[src/rtl/mem_access_arbiter.sv]
// mem_access_arbiter: shares one single-port memory between instruction fetch and load/store,
// one transaction outstanding, with store lane steering and load extension.
module mem_access_arbiter #(
    parameter int READ_LATENCY = 1
) (
    input  logic        clk,
    input  logic        reset,
    input  logic        if_req_valid,
    output logic        if_req_ready,
    input  logic [31:0] if_addr,
    output logic        if_resp_valid,
    output logic [31:0] if_rdata,
    output logic        if_error,
    input  logic        d_req_valid,
    output logic        d_req_ready,
    input  logic        d_we,
    input  logic [2:0]  d_funct3,
    input  logic [31:0] d_addr,
    input  logic [31:0] d_wdata,
    output logic        d_resp_valid,
    output logic [31:0] d_rdata,
    output logic        d_error,
    output logic        mem_en,
    output logic        mem_we,
    output logic [3:0]  mem_be,
    output logic [31:0] mem_addr,
    output logic [31:0] mem_wdata,
    input  logic [31:0] mem_rdata
);
    typedef enum logic [1:0] {IDLE, ISSUE, WAIT, RESP} state_t;
    state_t      state_q, state_d;
    logic        last_q, last_d, own_q, own_d, we_q, we_d, err_q, err_d;
    logic [2:0]  f3_q, f3_d, cnt_q, cnt_d;
    logic [31:0] addr_q, addr_d, wdata_q, wdata_d, rdata_q, rdata_d;
    logic        idle, issue, resp, pick_d, acc, mis, d_bad, a_err;
    logic [31:0] shifted, ext;
    logic [15:0] half_sel;
    assign idle  = state_q == IDLE;
    assign issue = state_q == ISSUE;
    assign resp  = state_q == RESP;
    // last_q = 1 means data was granted last, so fetch wins the next tie
    assign pick_d = d_req_valid && (!if_req_valid || !last_q);
    assign acc    = idle && (if_req_valid || d_req_valid);
    assign if_req_ready = idle && !pick_d;
    assign d_req_ready  = idle && !(if_req_valid && !pick_d);
    assign mis   = (d_funct3[1:0] == 2'b01 && d_addr[0]) || (d_funct3[1:0] == 2'b10 && d_addr[1:0] != 2'b00);
    assign d_bad = mis || (d_we ? (d_funct3[2] || d_funct3[1:0] == 2'b11)
                                : (d_funct3 == 3'b011 || d_funct3[2:1] == 2'b11));
    assign a_err = pick_d ? d_bad : if_addr[1:0] != 2'b00;
    assign shifted  = mem_rdata >> {addr_q[1:0], 3'b000};
    assign half_sel = addr_q[1] ? mem_rdata[31:16] : mem_rdata[15:0];
    assign ext = !own_q || f3_q[1] ? mem_rdata :
                 f3_q[0] ? {{16{!f3_q[2] && half_sel[15]}}, half_sel} :
                           {{24{!f3_q[2] && shifted[7]}}, shifted[7:0]};
    always_comb begin
        state_d = state_q;
        last_d  = last_q;
        own_d   = own_q;
        we_d    = we_q;
        err_d   = err_q;
        f3_d    = f3_q;
        cnt_d   = cnt_q;
        addr_d  = addr_q;
        wdata_d = wdata_q;
        rdata_d = rdata_q;
        unique case (state_q)
            IDLE: if (acc) begin
                own_d   = pick_d;
                last_d  = pick_d;
                we_d    = pick_d && d_we;
                f3_d    = d_funct3;
                addr_d  = pick_d ? d_addr : if_addr;
                wdata_d = d_wdata;
                err_d   = a_err;
                rdata_d = '0;
                state_d = a_err ? RESP : ISSUE;
            end
            ISSUE: begin
                cnt_d   = 3'd1;
                state_d = we_q ? RESP : WAIT;
            end
            WAIT: if (cnt_q == 3'(READ_LATENCY)) begin
                rdata_d = ext;
                state_d = RESP;
            end else begin
                cnt_d = cnt_q + 3'd1;
            end
            RESP: state_d = IDLE;
            default: state_d = IDLE;
        endcase
    end
    always_ff @(posedge clk) begin
        if (reset) begin
            state_q <= IDLE;
            last_q  <= 1'b1;
            own_q   <= 1'b0;
            we_q    <= 1'b0;
            err_q   <= 1'b0;
            f3_q    <= '0;
            cnt_q   <= '0;
            addr_q  <= '0;
            wdata_q <= '0;
            rdata_q <= '0;
        end else begin
            state_q <= state_d;
            last_q  <= last_d;
            own_q   <= own_d;
            we_q    <= we_d;
            err_q   <= err_d;
            f3_q    <= f3_d;
            cnt_q   <= cnt_d;
            addr_q  <= addr_d;
            wdata_q <= wdata_d;
            rdata_q <= rdata_d;
        end
    end
    assign mem_en    = issue;
    assign mem_we    = issue && we_q;
    assign mem_addr  = issue ? {addr_q[31:2], 2'b00} : '0;
    assign mem_be    = !issue ? 4'b0000 : !we_q ? 4'b1111 :
                       f3_q[1:0] == 2'b00 ? 4'b0001 << addr_q[1:0] :
                       f3_q[1:0] == 2'b01 ? 4'b0011 << {addr_q[1], 1'b0} : 4'b1111;
    assign mem_wdata = !mem_we ? '0 :
                       f3_q[1:0] == 2'b00 ? {4{wdata_q[7:0]}} :
                       f3_q[1:0] == 2'b01 ? {2{wdata_q[15:0]}} : wdata_q;
    assign if_resp_valid = resp && !own_q;
    assign d_resp_valid  = resp && own_q;
    assign if_rdata = if_resp_valid ? rdata_q : '0;
    assign d_rdata  = d_resp_valid ? rdata_q : '0;
    assign if_error = if_resp_valid && err_q;
    assign d_error  = d_resp_valid && err_q;
endmodule

[config.mk]
export PLATFORM = ihp-sg13g2
export DESIGN_NAME = mem_access_arbiter
export DESIGN_NICKNAME = d
export VERILOG_FILES = /design/src/rtl/mem_access_arbiter.sv
export SDC_FILE = /design/constraint.sdc
export NUM_CORES = 1
export LEC_CHECK = 0
export ABC_CLOCK_PERIOD_IN_PS = 1150
export BUFFER_PORTS_ARGS = -buffer_cell sg13g2_buf_2
export CORE_MARGIN = 25
export CORE_UTILIZATION = 47
export CTS_CLUSTER_DIAMETER = 30
export DETAILED_ROUTE_END_ITERATION = 12
export PLACE_DENSITY = 0.8
export RECOVER_POWER = 100
export REMOVE_ABC_BUFFERS = 1
export SYNTH_ARGS = -nofsm -noshare
export SYNTH_HDL_FRONTEND = slang
export SYNTH_SLANG_ARGS = --single-unit
[constraint.sdc]
create_clock -name clk -period 1.15 [get_ports clk]
set_clock_uncertainty 0.1 [all_clocks]
set_input_delay 0.23 -clock clk [delete_from_list [all_inputs] [get_ports clk]]
set_output_delay 0.23 -clock clk [all_outputs]
set_load 0.005 [all_outputs]
# ---- Word-level counts from Yosys, hierarchy flattened
# Cells that the tools add are included.
dict set report totals {
  in_bits 136
  out_inout_bits 140
  regBits 108
}
dict set report classes {
  eq_ne 13
  n_shift 3
  n_addsub 1
  reduce_logical 38
  muxes 26
}
# op n
set ops {}
lappend ops {{2-to-1 mux 32 bit} 11}
lappend ops {{one-hot mux 32 bit (2 select lines)} 1}
lappend ops {{>> shifter 32 x 5 -> 8 bit} 1}
lappend ops {{2-to-1 mux 16 bit} 1}
lappend ops {{2-to-1 mux 4 bit} 4}
lappend ops {{logical AND 1 bit} 15}
lappend ops {{equality test 2 bit (second input constant)} 5}
lappend ops {{one-hot mux 2 bit (4 select lines)} 1}
lappend ops {{nonzero test 2 bit} 4}
lappend ops {{logical OR 1 bit} 7}
lappend ops {{equality test 2 x 1 -> 1 bit (second input constant)} 3}
lappend ops {{zero test 1 bit} 6}
lappend ops {{2-to-1 mux 2 bit} 3}
lappend ops {{one-hot mux 3 bit (2 select lines)} 1}
lappend ops {{AND reduction 2 bit} 3}
lappend ops {{zero test 2 bit} 2}
lappend ops {{inequality test 2 bit (second input constant)} 2}
lappend ops {{<< shifter 1 x 2 -> 4 bit (first input constant)} 1}
lappend ops {{<< shifter 2 x 2 -> 4 bit (first input constant)} 1}
lappend ops {{adder 3 x 1 -> 3 bit (second input constant)} 1}
lappend ops {{equality test 3 x 1 -> 1 bit (second input constant)} 1}
lappend ops {{equality test 3 x 2 -> 1 bit (second input constant)} 1}
lappend ops {{2-to-1 mux 1 bit} 3}
lappend ops {{2-to-1 mux 3 bit} 1}
lappend ops {{2 further kinds} 2}

# ---- Logic depth before layout (Yosys ltp)
# Gate-level depths: netlist (run 1).
dict set report logic_depth {
  depth_word 8
  depth_mapped 8
  depth_no_buf 5
}

# ---- Worst setup path after synthesis (run 1)
# Ideal clock, no wire load.
dict set report synth_timing {
  path_kind {reg2reg}
  start {register addr_q[1]}
  end {register rdata_q[21]}
  path_buffers 2
  setup_ns 0.132
  path_slack_ns -0.008
  synth_period_minus_slack_ns 1.158
  t_arrival_ns 0.925
  path_stages_with_launch 7
  cell_sequence {dfrbpq_1 -> buf_16 -> mux2_2 -> mux2_1 -> a21oi_2 -> buf_8 -> a221oi_1}
}
dict set report synth_via {
  elab_chain_cells 6
  elab_cells_between_ends 8
}
# item line_no
set synth_rtl {}
lappend synth_rtl {{start: declaration} 34} ;# logic [31:0] addr_q, addr_d, wdata_q, wdata_d, rdata_q, rdata_d;
lappend synth_rtl {{start signal: assignment} 112} ;# addr_q <= addr_d;
lappend synth_rtl {{>> shifter 32 x 5 -> 8 bit or 2-to-1 mux 16 bit (tied branches)} {50, 51}}
lappend synth_rtl {{logical AND 1 bit (on tied branches)} {54, 53}}
lappend synth_rtl {{2-to-1 mux 32 bit *} 53} ;# f3_q[0] ? {{16{!f3_q[2] && half_sel[15]}}, half_sel} :
lappend synth_rtl {{2-to-1 mux 32 bit *} 52} ;# assign ext = !own_q || f3_q[1] ? mem_rdata :
lappend synth_rtl {{2-to-1 mux 32 bit *} 82} ;# WAIT: if (cnt_q == 3'(READ_LATENCY)) begin
lappend synth_rtl {{one-hot mux 32 bit (2 select lines) *} 66} ;# unique case (state_q)
lappend synth_rtl {{end signal: assignment} 114} ;# rdata_q <= rdata_d;
lappend synth_rtl {{end: declaration} 34}
# Mark *: on every way between the ends. The rest lies on a longest branch, timed or not. The select of a mux whose other input is x is not followed.
# A chain may end at the register's enable or synchronous reset.

# ---- Final worst setup path (run 1)
dict set report layout_timing {
  start {register state_q[1]}
  end {output mem_wdata[7]}
}
dict set report layout_via {
  elab_chain_cells 3
}
# item line_no
set layout_rtl {}
lappend layout_rtl {{start: declaration} 31} ;# state_t state_q, state_d;
lappend layout_rtl {{start signal: assignment} 105} ;# state_q <= state_d;
lappend layout_rtl {{equality test 2 x 1 -> 1 bit} 39} ;# assign issue = state_q == ISSUE;
lappend layout_rtl {{logical AND 1 bit} 118} ;# assign mem_we = issue && we_q;
lappend layout_rtl {{2-to-1 mux 32 bit} 123} ;# assign mem_wdata = !mem_we ? '0 :
lappend layout_rtl {{end: declaration} 27} ;# output logic [31:0] mem_wdata,
# No other way between the ends.

==> results of run 1 <==
## final cells by class
class / instances / area share (%)
Tie cell: 110 / 3.844
Clock buffer: 17 / 3.609
Inverter: 36 / 1.022
Timing Repair Buffer: 520 / 32.00
Sequential cell: 108 / 25.54
Multi-Input combinational cell: 676 / 33.88
Clock inverter: 4 / 0.1048
## through the flow
| step | area, sq um | std cells | total power, W |
|---|---|---|---|
| 3_5_place_dp | 17180 | 1377 | 0.007837 |
| 2_1_floorplan | 12670 | 930 | 0.006751 |
| 3_3_place_gp | 17170 | 1376 | 0.007773 |
| 4_1_cts | 19320 | 1448 | 0.01142 |
| 6_report | 20770 | 1471 | 0.01212 |
| 5_1_grt | 20770 | 1471 | 0.01255 |
## state kept, by name, indices dropped and copies added (netlist names)
signal and count:
cnt_q 3, state_q 2, we_q 1, rdata_q 32, last_q 1, f3_q 3
addr_q 32, err_q 1, wdata_q 32, own_q 1
## per-layer routing
metal	part of all wire, %	global-route usage (%)
Metal3	45	17.54
Metal5	0.017	0
Metal2	51	26.33
Metal4	4.0	0.5090
## worst paths after layout
path,startpoint,to,slack [ns]
worst max-delay path,state_q[1],mem_wdata[7],-0.30
worst min register to register,wdata_q[23],wdata_q[23],0.20
worst min-delay path,d_funct3[2],f3_q[2],0.02
worst max register to register,state_q[0],addr_q[16],-0.15
## logic make-up (layout without fill, tap and decap cells)
family | Yosys count | after routing | share of synthesized area, %
buf+inv | 130 | 577 | 9.469
compound gates | 172 | 172 | 13.74
flops | 108 | 108 | 40.97
mux | 18 | 18 | 2.543
simple gates | 486 | 486 | 33.17
other cells | 2 | 110 | 0.1124
## worst min-delay path, cell delays in order
cell     delay [ns]
buf_2          0.07
nand2_2        0.03
a21oi_2        0.05
## what timing repair did
action / CTS / global route
hold endpoints to repair: 29 / 4
pin swaps: 27 / 61
setup endpoints to repair: 210 / 240
resized for setup: 117 / 166
hold buffers: 29 / 4
setup buffers: 22 / 24
## cell usage in the layout (no fill, tap or decap), types with 2 or more instances in the layout
cell type / count
a21o_1: 9
nand2b_1: 15
o21ai_1: 52
nand3_1: 39
nand2_1: 89
dfrbpq_2: 7
nor2b_1: 11
nor3_2: 18
nor2_1: 35
tiehi: 108
or2_1: 4
buf_1: 77
nor4_1: 2
inv_1: 37
nand3b_1: 2
dfrbpq_1: 101
dlygate4sd3_1: 33
nand2b_2: 2
a22oi_1: 4
nor2b_2: 3
tielo: 2
nor3_1: 29
nor2_2: 29
buf_2: 308
a221oi_1: 31
inv_2: 2
buf_16: 39
a21oi_1: 31
and3_1: 33
nand2_2: 49
and2_1: 107
and4_1: 14
nand4_1: 4
a21oi_2: 45
buf_8: 63
mux2_1: 17
buf_4: 17
## power by group
| part | switching (W) | internal, W | total [W] |
|---|---|---|---|
| combinational | 0.00138 | 0.00178 | 0.00316 |
| sequential | 0.000179 | 0.00558 | 0.00576 |
| clock | 0.00111 | 0.00209 | 0.00320 |
| total | 0.00267 | 0.00945 | 0.0121 |
==> reports/metrics.cfg, run 1 <==
[route]
drtAntennaViolNets = 0
drc = 0
firstDrtPassIters = 4
via_per_inst = 5.594
vias = 8229
wl_metal4_um = 1647
drt-initial-drc-count = 527
routed_wl_um = 41140
wire_per_inst_um = 27.96
metal3_length_um = 18310
wl_metal2_um = 21170

[logic_synthesis]
synth.area.top_cells = dfrbpq_1 (41%), nand2_1 (7.8%), and2_1 (7.5%)
yosysTopAreaCell = dfrbpq_1
yosysWarnings = 1
synth.distinct_cells = 34
ys_seq_elements = 108
synth_common_cells = nand2_1 (138), dfrbpq_1 (108), and2_1 (107)
yosysSeqAreaShare_pct = 40.97
synth-main-ff-cell = dfrbpq_1
yosysMostFrequentCell = nand2_1
syn-cell-area_sq_um = 12910
avgSynthCellArea_sq_um = 14.10
synthCells = 916
netlist.area_leader.share_pct = 40.97

[power_and_ir_drop]
vdd_drop_max_uv = 9734
p_leak_nw = 591.4
p_per_area_nw_per_um2 = 583.6

[clocking]
root_buffer = buf_8
clk_pin_slew_ns = 0.03
clk_latency_ns = 0.30
tritoncts = built
cts.sinks = 108
cts_made_buffers = 17
htreeDepth = 4
cts_buffer_depth = 2

[status]
status = complete, but fails checks
violations = fanout limit, setup timing

[floorplanning]
die_h_um = 215.8
taps = 0
io-pin-count = 276
die_area_sq_um = 46550
core_area_sq_um = 26840
num_rows = 43
start_util_pct = 48.12
die_w_um = 215.8

[worst_setup_path]
cp_max_fo = 8
critPathBufInv = 5
critical_path.max_stage_delay_ns = 0.20
cp.required_ns = 0.82
path_cells = nand2b_2 > inv_2 > nand2_2 > buf_8 > inv_8 > buf_8 > and2_1 > buf_2
critPathLaunchType = flip-flop
cp.depth = 8
crit_family = buffers and inverters
slowest_stage = dfrbpq_2
path_common_cell = buf_8
r2r_cells = 10
cp.arrival_ns = 1.12
worstSetupEndpointType = output port
criticalPathCategory = reg -> out

[timing]
finalSetupViolations = 240
rsz0062_at_grt = yes
min_period_ns = 1.449
tns_ns = -41.48
fmaxAchievable_mhz = 689.9
fin_crit_sh_pct = 126.0
relSlewSlack_pct = 89.06
slew_viol_final = 0
drv_fanout = 1
tightestPinTransition_ns = 0.2743
hold_viol_final = 0
setup_slack_ns = -0.2995
worst_hold_slack_ns = 0.01672

[worst_hold_path]
hold_class = in -> reg
worst_hold_path.num_cells = 3

[layout]
fillers = 1100
syn_to_final_growth_pct = 60.79
multi_input_area_sq_um = 7036
drive_above_1_share_pct = 39.77
nets = 1605
utilization_pct = 77.37
antenna_cells = 0
ff_latch_area_sq_um = 5303

[placement]
dpl_worst_slack_ns = -0.1793
io_buffers = 273
dp_hpwl_um = 30700
gp_congestion = 0.6046

[global_route]
grtUsageTotal_pct = 10.85
grt_pass1_wl_um = 56970
grt_max_degree = 17
grt_pass1_vias = 8038
grt-ovfl-total = 0
antenna_found_initial = 0

[run]
drv_cap = 0

No activity file was read; power rests on OpenSTA's default activity.
==> run 2, diff against run 1 <==
HOLD_SLACK_MARGIN = 0.06   (was default)
SKIP_LAST_GASP = 1   (was default)
==> run 2 against run 1 <==
Against the previous run: wire length is 4.2% higher; critical endpoint is now d_rdata[30]; maximum frequency down 1.9%; largest power group unchanged; utilization rose by 2.0 points; sequential share of layout area decreased by 0.67 points; the run still ends with fanout limit, setup timing unresolved; critical path type unchanged.
==> reports/metrics.cfg, run 2 (synthesis gave the netlist of run 1 again) <==
[placement]
gp_congestion = 0.6046  ; unchanged
dp_hpwl_um = 30700  ; unchanged
dpl_worst_slack_ns = -0.1793  ; unchanged
io_buffers = 273  ; unchanged
placedCellCount = 1377  ; unchanged
postPlaceCellArea_sq_um = 17180  ; unchanged

[layout]
layout_commonest_cell = buf_2  ; unchanged
finalInstanceArea_sq_um = 21320  ; was 20770 sq um
antenna_cells = 0  ; unchanged
syn_to_final_growth_pct = 65.05  ; was 60.79%
drive_above_1_share_pct = 39.77  ; about the same
reg.largest.list = addr_q x32, rdata_q x32, wdata_q x32  ; unchanged
final_cell_mix = buf_2 (305), tiehi (108), and2_1 (107)  ; was buf_2 (308), tiehi (108), and2_1 (107)
nets = 1625  ; was 1605
final_cells = 1491  ; was 1471

[clocking]
clk_pin_slew_ns = 0.03  ; about the same
cts_made_buffers = 17  ; unchanged
clk_latency_ns = 0.30  ; about the same
cts.sinks = 108  ; unchanged
htreeDepth = 4  ; unchanged
root_buffer = buf_8  ; unchanged
cts_buffer_depth = 2  ; unchanged
tritoncts = built  ; unchanged

[status]
violations = fanout limit, setup timing  ; unchanged
status = complete, but fails checks  ; unchanged

[route]
firstDrtPassIters = 4  ; unchanged
drc = 0  ; unchanged
drt-initial-drc-count = 608  ; was 527
wire_per_inst_um = 28.75  ; was 27.96 um
routed_wl_um = 42860  ; was 41140 um
via_per_inst = 5.706  ; was 5.594
vias = 8508  ; was 8229
drtAntennaViolNets = 0  ; unchanged

[run]
drv_cap = 0  ; unchanged

[power_and_ir_drop]
p_total_w = 0.01227  ; was 0.01212 W
p_leak_nw = 576.7  ; was 591.4 nW
vdd_drop_max_uv = 8230  ; was 9734 uV
p_per_area_nw_per_um2 = 575.8  ; was 583.6 nW/um^2

[floorplanning]
die_h_um = 215.8  ; unchanged
num_rows = 43  ; unchanged
taps = 0  ; unchanged
start_util_pct = 48.12  ; unchanged
io-pin-count = 276  ; unchanged
core_area_sq_um = 26840  ; unchanged
die_w_um = 215.8  ; unchanged
die_area_sq_um = 46550  ; unchanged

[timing]
rsz0062_at_grt = yes  ; unchanged
setup_slack_ns = -0.3275  ; was -0.2995 ns
min_period_ns = 1.478  ; was 1.449 ns
fmaxAchievable_mhz = 676.8  ; was 689.9 MHz
tightestPinTransition_ns = 0.2689  ; was 0.2743 ns
slew_viol_final = 0  ; unchanged
relSlewSlack_pct = 89.28  ; was 89.06%
finalSetupViolations = 233  ; was 240
worst_hold_slack_ns = 0.06708  ; was 0.01672 ns
hold_viol_final = 0  ; unchanged
fin_crit_sh_pct = 128.5  ; was 126.0%
drv_fanout = 1  ; unchanged

[worst_setup_path]
cp.arrival_ns = 1.15  ; was 1.12 ns
cp.required_ns = 0.82  ; about the same
critPathLaunchType = flip-flop  ; unchanged
worstSetupEndpointType = output port  ; unchanged
cp_max_fo = 8  ; unchanged
criticalPathCategory = reg -> out  ; unchanged
reg2reg_slack_ns = -0.15  ; about the same

[global_route]
grt_pass1_vias = 8247  ; was 8038
grtUsageTotal_pct = 11.22  ; was 10.85%
grt_max_degree = 17  ; unchanged
antenna_found_initial = 0  ; unchanged
grt_pass1_wl_um = 58750  ; was 56970 um
grt-ovfl-total = 0  ; unchanged

[worst_hold_path]
hold_class = in -> reg  ; unchanged

-- run 2: cell types whose count changed in the layout (fill, tap and decap cells not counted), moves of 3 or more --
cell / change
dlygate4sd3_1: +20
buf_2: -3
a21oi_1: -3
nand2_1: -5
buf_16: +7
buf_8: -5
buf_1: +3
a21oi_2: +3
nand2_2: +5
-- run 2: cell type report --
cell class                      instances  area [sq um]
Tie cell                              110         798.3
Timing Repair Buffer                  540          7136
Multi-Input combinational cell        676          7096
Fill cell                            1028          5523
Clock inverter                          4         21.77
Inverter                               36         212.3
Clock buffer                           17         749.3
Sequential cell                       108          5302
-- run 2: worst paths after layout --
check | start | end | cells past startpoint
worst max-delay path | state_q[0] | d_rdata[30] | 6
worst min-delay path | reset | addr_q[0] | 3
worst min register to register | wdata_q[23] | wdata_q[23] | 2
worst max register to register | state_q[0] | wdata_q[20] | 10
-- run 2: power breakdown --
group	switching (W)	total (W)	internal, W
clock	0.00114	0.00323	0.00210
combinational	0.00142	0.00328	0.00186
sequential	0.000186	0.00576	0.00558
total	0.00274	0.0123	0.00953
-- run 2: critical path: stages, from the launching register on --
cell	delay (ns)
dfrbpq_2	0.21
buf_2	0.09
and3_1	0.15
buf_8	0.11
buf_1	0.10
and2_1	0.11
buf_2	0.08
-- run 2: repair_timing --
item,in CTS,in global routing
hold buffers,52,1
hold endpoints to repair,51,1
pin swaps,24,77
setup buffers,22,25
gates resized for setup,103,198
endpoints found under the setup margin,210,241
-- run 2: routing by layer --
metal   up-vias  track usage (%)  wire [um]
Metal4        0           0.6531       2304
Metal2     3980            27.73      22010
Metal3      311            17.66      18550
Metal1     4217                -          -
Metal5        -                0          0
-- run 2: per-stage QoR --
| stage | util [%] | setup TNS (ns) |
|---|---|---|
| 2_1_floorplan | - | -160.46 |
| 3_3_place_gp | 63.97 | -6.229 |
| 3_5_place_dp | 64.00 | -10.51 |
| 4_1_cts | 73.12 | -36.82 |
| 5_1_grt | 79.42 | -57.01 |
| 6_report | 79.42 | -41.60 |
==> run 3, diff against run 2 <==
CORE_ASPECT_RATIO = 0.9   (was default)
==> run 3 against run 2 <==
Against the previous run: the flow still finishes with violations (fanout limit, setup timing); first-iteration DRC count fell by 17%; via count fell by 2.8%; sequential power barely moved; critical endpoint is now d_rdata[11]; global-route usage fell by 0.13 points; non-clock buffer count fell by 7; register-to-register slack improved by 0.02 ns; design area fell by 4.7%; highest routed layer is now Metal5; worst hold slack improved by 0.029 ns; clock power fell by 2%; die area barely moved.
==> reports/metrics.cfg, run 3 (synthesis gave the netlist of run 1 again) <==
[layout]
layout_commonest_cell = buf_2  ; unchanged
reg.largest.list = addr_q x32, rdata_q x32, wdata_q x32  ; unchanged
nets = 1618  ; was 1625
drive_above_1_share_pct = 32.61  ; was 39.77%
multi_input_area_sq_um = 6628  ; was 7096 sq um
ff_latch_area_sq_um = 5305  ; was 5302 sq um
antenna_cells = 0  ; unchanged
syn_to_final_growth_pct = 57.22  ; was 65.05%
fillers = 1138  ; was 1028
final_cell_mix = buf_2 (307), nand2_1 (131), tiehi (108)  ; was buf_2 (305), tiehi (108), and2_1 (107)

[power_and_ir_drop]
vdd_drop_max_uv = 15630  ; was 8230 uV
p_per_area_nw_per_um2 = 570.0  ; was 575.8 nW/um^2
p_leak_nw = 618.0  ; was 576.7 nW
p_total_w = 0.01157  ; was 0.01227 W

[route]
wl_metal2_um = 21520  ; was 22010 um
drtAntennaViolNets = 0  ; unchanged
firstDrtPassIters = 4  ; unchanged
drc = 0  ; unchanged
routed_wl_um = 40220  ; was 42860 um
via_per_inst = 5.574  ; was 5.706
vias = 8272  ; was 8508
wl_metal4_um = 1671  ; was 2304 um
drt-initial-drc-count = 504  ; was 608
metal3_length_um = 17020  ; was 18550 um
wire_per_inst_um = 27.10  ; was 28.75 um

[worst_setup_path]
worstSetupEndpointType = output port  ; unchanged
cp.arrival_ns = 1.14  ; was 1.15 ns
reg2reg_slack_ns = -0.13  ; was -0.15 ns
r2r_cells = 7  ; was 10
criticalPathCategory = reg -> out  ; unchanged
reg2reg_from = f3_q[0]  ; was state_q[0]
critPathLaunchType = flip-flop  ; unchanged
regToRegEndpoint = rdata_q[0]  ; was wdata_q[20]
cp.required_ns = 0.82  ; about the same
cp_max_fo = 6  ; was 8

[clocking]
tritoncts = built  ; unchanged
clk_pin_slew_ns = 0.03  ; about the same
clk_latency_ns = 0.30  ; about the same
cts_buffer_depth = 2  ; unchanged
root_buffer = buf_8  ; unchanged
htreeDepth = 4  ; unchanged
cts_made_buffers = 17  ; unchanged
cts.sinks = 108  ; unchanged

[floorplanning]
die_h_um = 207.3  ; was 215.8 um
die_area_sq_um = 46580  ; was 46550 sq um
start_util_pct = 47.83  ; was 48.12%
die_w_um = 224.7  ; was 215.8 um
num_rows = 41  ; was 43
core_area_sq_um = 27000  ; was 26840 sq um
taps = 0  ; unchanged
io-pin-count = 276  ; unchanged

[timing]
min_period_ns = 1.466  ; was 1.478 ns
finalSetupViolations = 218  ; was 233
rsz0062_at_grt = yes  ; unchanged
fin_crit_sh_pct = 127.4  ; was 128.5%
tightestPinTransition_ns = 0.2633  ; was 0.2689 ns
drv_fanout = 1  ; unchanged
tns_ns = -37.38  ; was -41.60 ns
fmaxAchievable_mhz = 682.3  ; was 676.8 MHz
setup_slack_ns = -0.3156  ; was -0.3275 ns
hold_viol_final = 0  ; unchanged
slew_viol_final = 0  ; unchanged
relSlewSlack_pct = 89.50  ; was 89.28%

[global_route]
grt_max_degree = 17  ; unchanged
antenna_found_initial = 0  ; unchanged
grt_pass1_wl_um = 59200  ; was 58750 um
grt-ovfl-total = 0  ; unchanged
grt_pass1_vias = 8305  ; was 8247
grtUsageTotal_pct = 11.10  ; was 11.22%

[placement]
gp_congestion = 0.6014  ; was 0.6046
dp_hpwl_um = 31150  ; was 30700 um
io_buffers = 273  ; unchanged

[worst_hold_path]
whs_endpoint = rdata_q[6]  ; was addr_q[0]
hold_class = in -> reg  ; unchanged
hold_start = mem_rdata[6]  ; was reset
worst_hold_path.num_cells = 4  ; was 3

[run]
drv_cap = 0  ; unchanged

[status]
violations = fanout limit, setup timing  ; unchanged
status = complete, but fails checks  ; unchanged

run 3: changes by cell type in the layout (fill, tap and decap cells not counted), sizes merged:
cell	previous run	this run
buf	504	499
dlygate4sd3	53	51
run 3: stage by stage:
stage	cells	hold slack (ns)	utilization (%)	setup slack [ns]	instance area, sq um
final	1484	0.09575	75.19	-0.3156	20310
after global routing	1484	0.07019	75.19	-0.3910	20310
after global placement	1390	0.1846	64.52	-0.09760	17420
after detailed placement	1390	0.1860	64.52	-0.1527	17420
after CTS	1478	0.06176	73.16	-0.2809	19760
after floorplan	930	0.1690	-	-1.552	12670
run 3: where the power goes:
| part | switching [W] | total, W | internal, W |
|---|---|---|---|
| clock | 0.00106 | 0.00316 | 0.00209 |
| sequential | 0.000169 | 0.00575 | 0.00558 |
| combinational | 0.00123 | 0.00267 | 0.00144 |
run 3: worst max-delay path by stage:
stage | from | end | slack, ns | depth (start not counted)
after CTS | state_q[1] | mem_addr[13] | -0.28 | 6
after global placement | if_req_valid | rdata_q[16] | -0.1 | 7
after floorplan | state_q[1] | addr_q[10] | -1.55 | 4
final | state_q[1] | d_rdata[11] | -0.32 | 6
after detailed placement | if_req_valid | rdata_q[28] | -0.15 | 7
after global routing | state_q[1] | d_rdata[22] | -0.39 | 6
run 3: layout make-up:
type                            count  area share, %
Clock inverter                      4         0.1072
Tie cell                          110          3.932
Inverter                           36          1.037
Timing Repair Buffer              533          32.46
Sequential cell                   108          26.13
Clock buffer                       17          3.690
Multi-Input combinational cell    676          32.64
run 3: routing by layer:
metal   GRT usage [%]  up-vias  share of wire [%]
Metal1              -     4198                  -
Metal2          28.90     3784                 54
Metal4         0.2010        2                4.2
Metal3          16.78      288                 42
Metal5              0        -             0.0075
run 3: critical path, stage by stage (launching register included):
cell      delay, ns
dfrbpq_2       0.20
buf_2          0.08
and3_1         0.15
buf_8          0.12
buf_16         0.09
and2_1         0.10
buf_2          0.09
run 3: timing repair:
item	CTS	global route
endpoints found under the hold margin	51	0
hold buffers	51	0
pin swaps	44	20
setup endpoints to repair	214	240
resized for setup	105	61
setup buffers	23	13
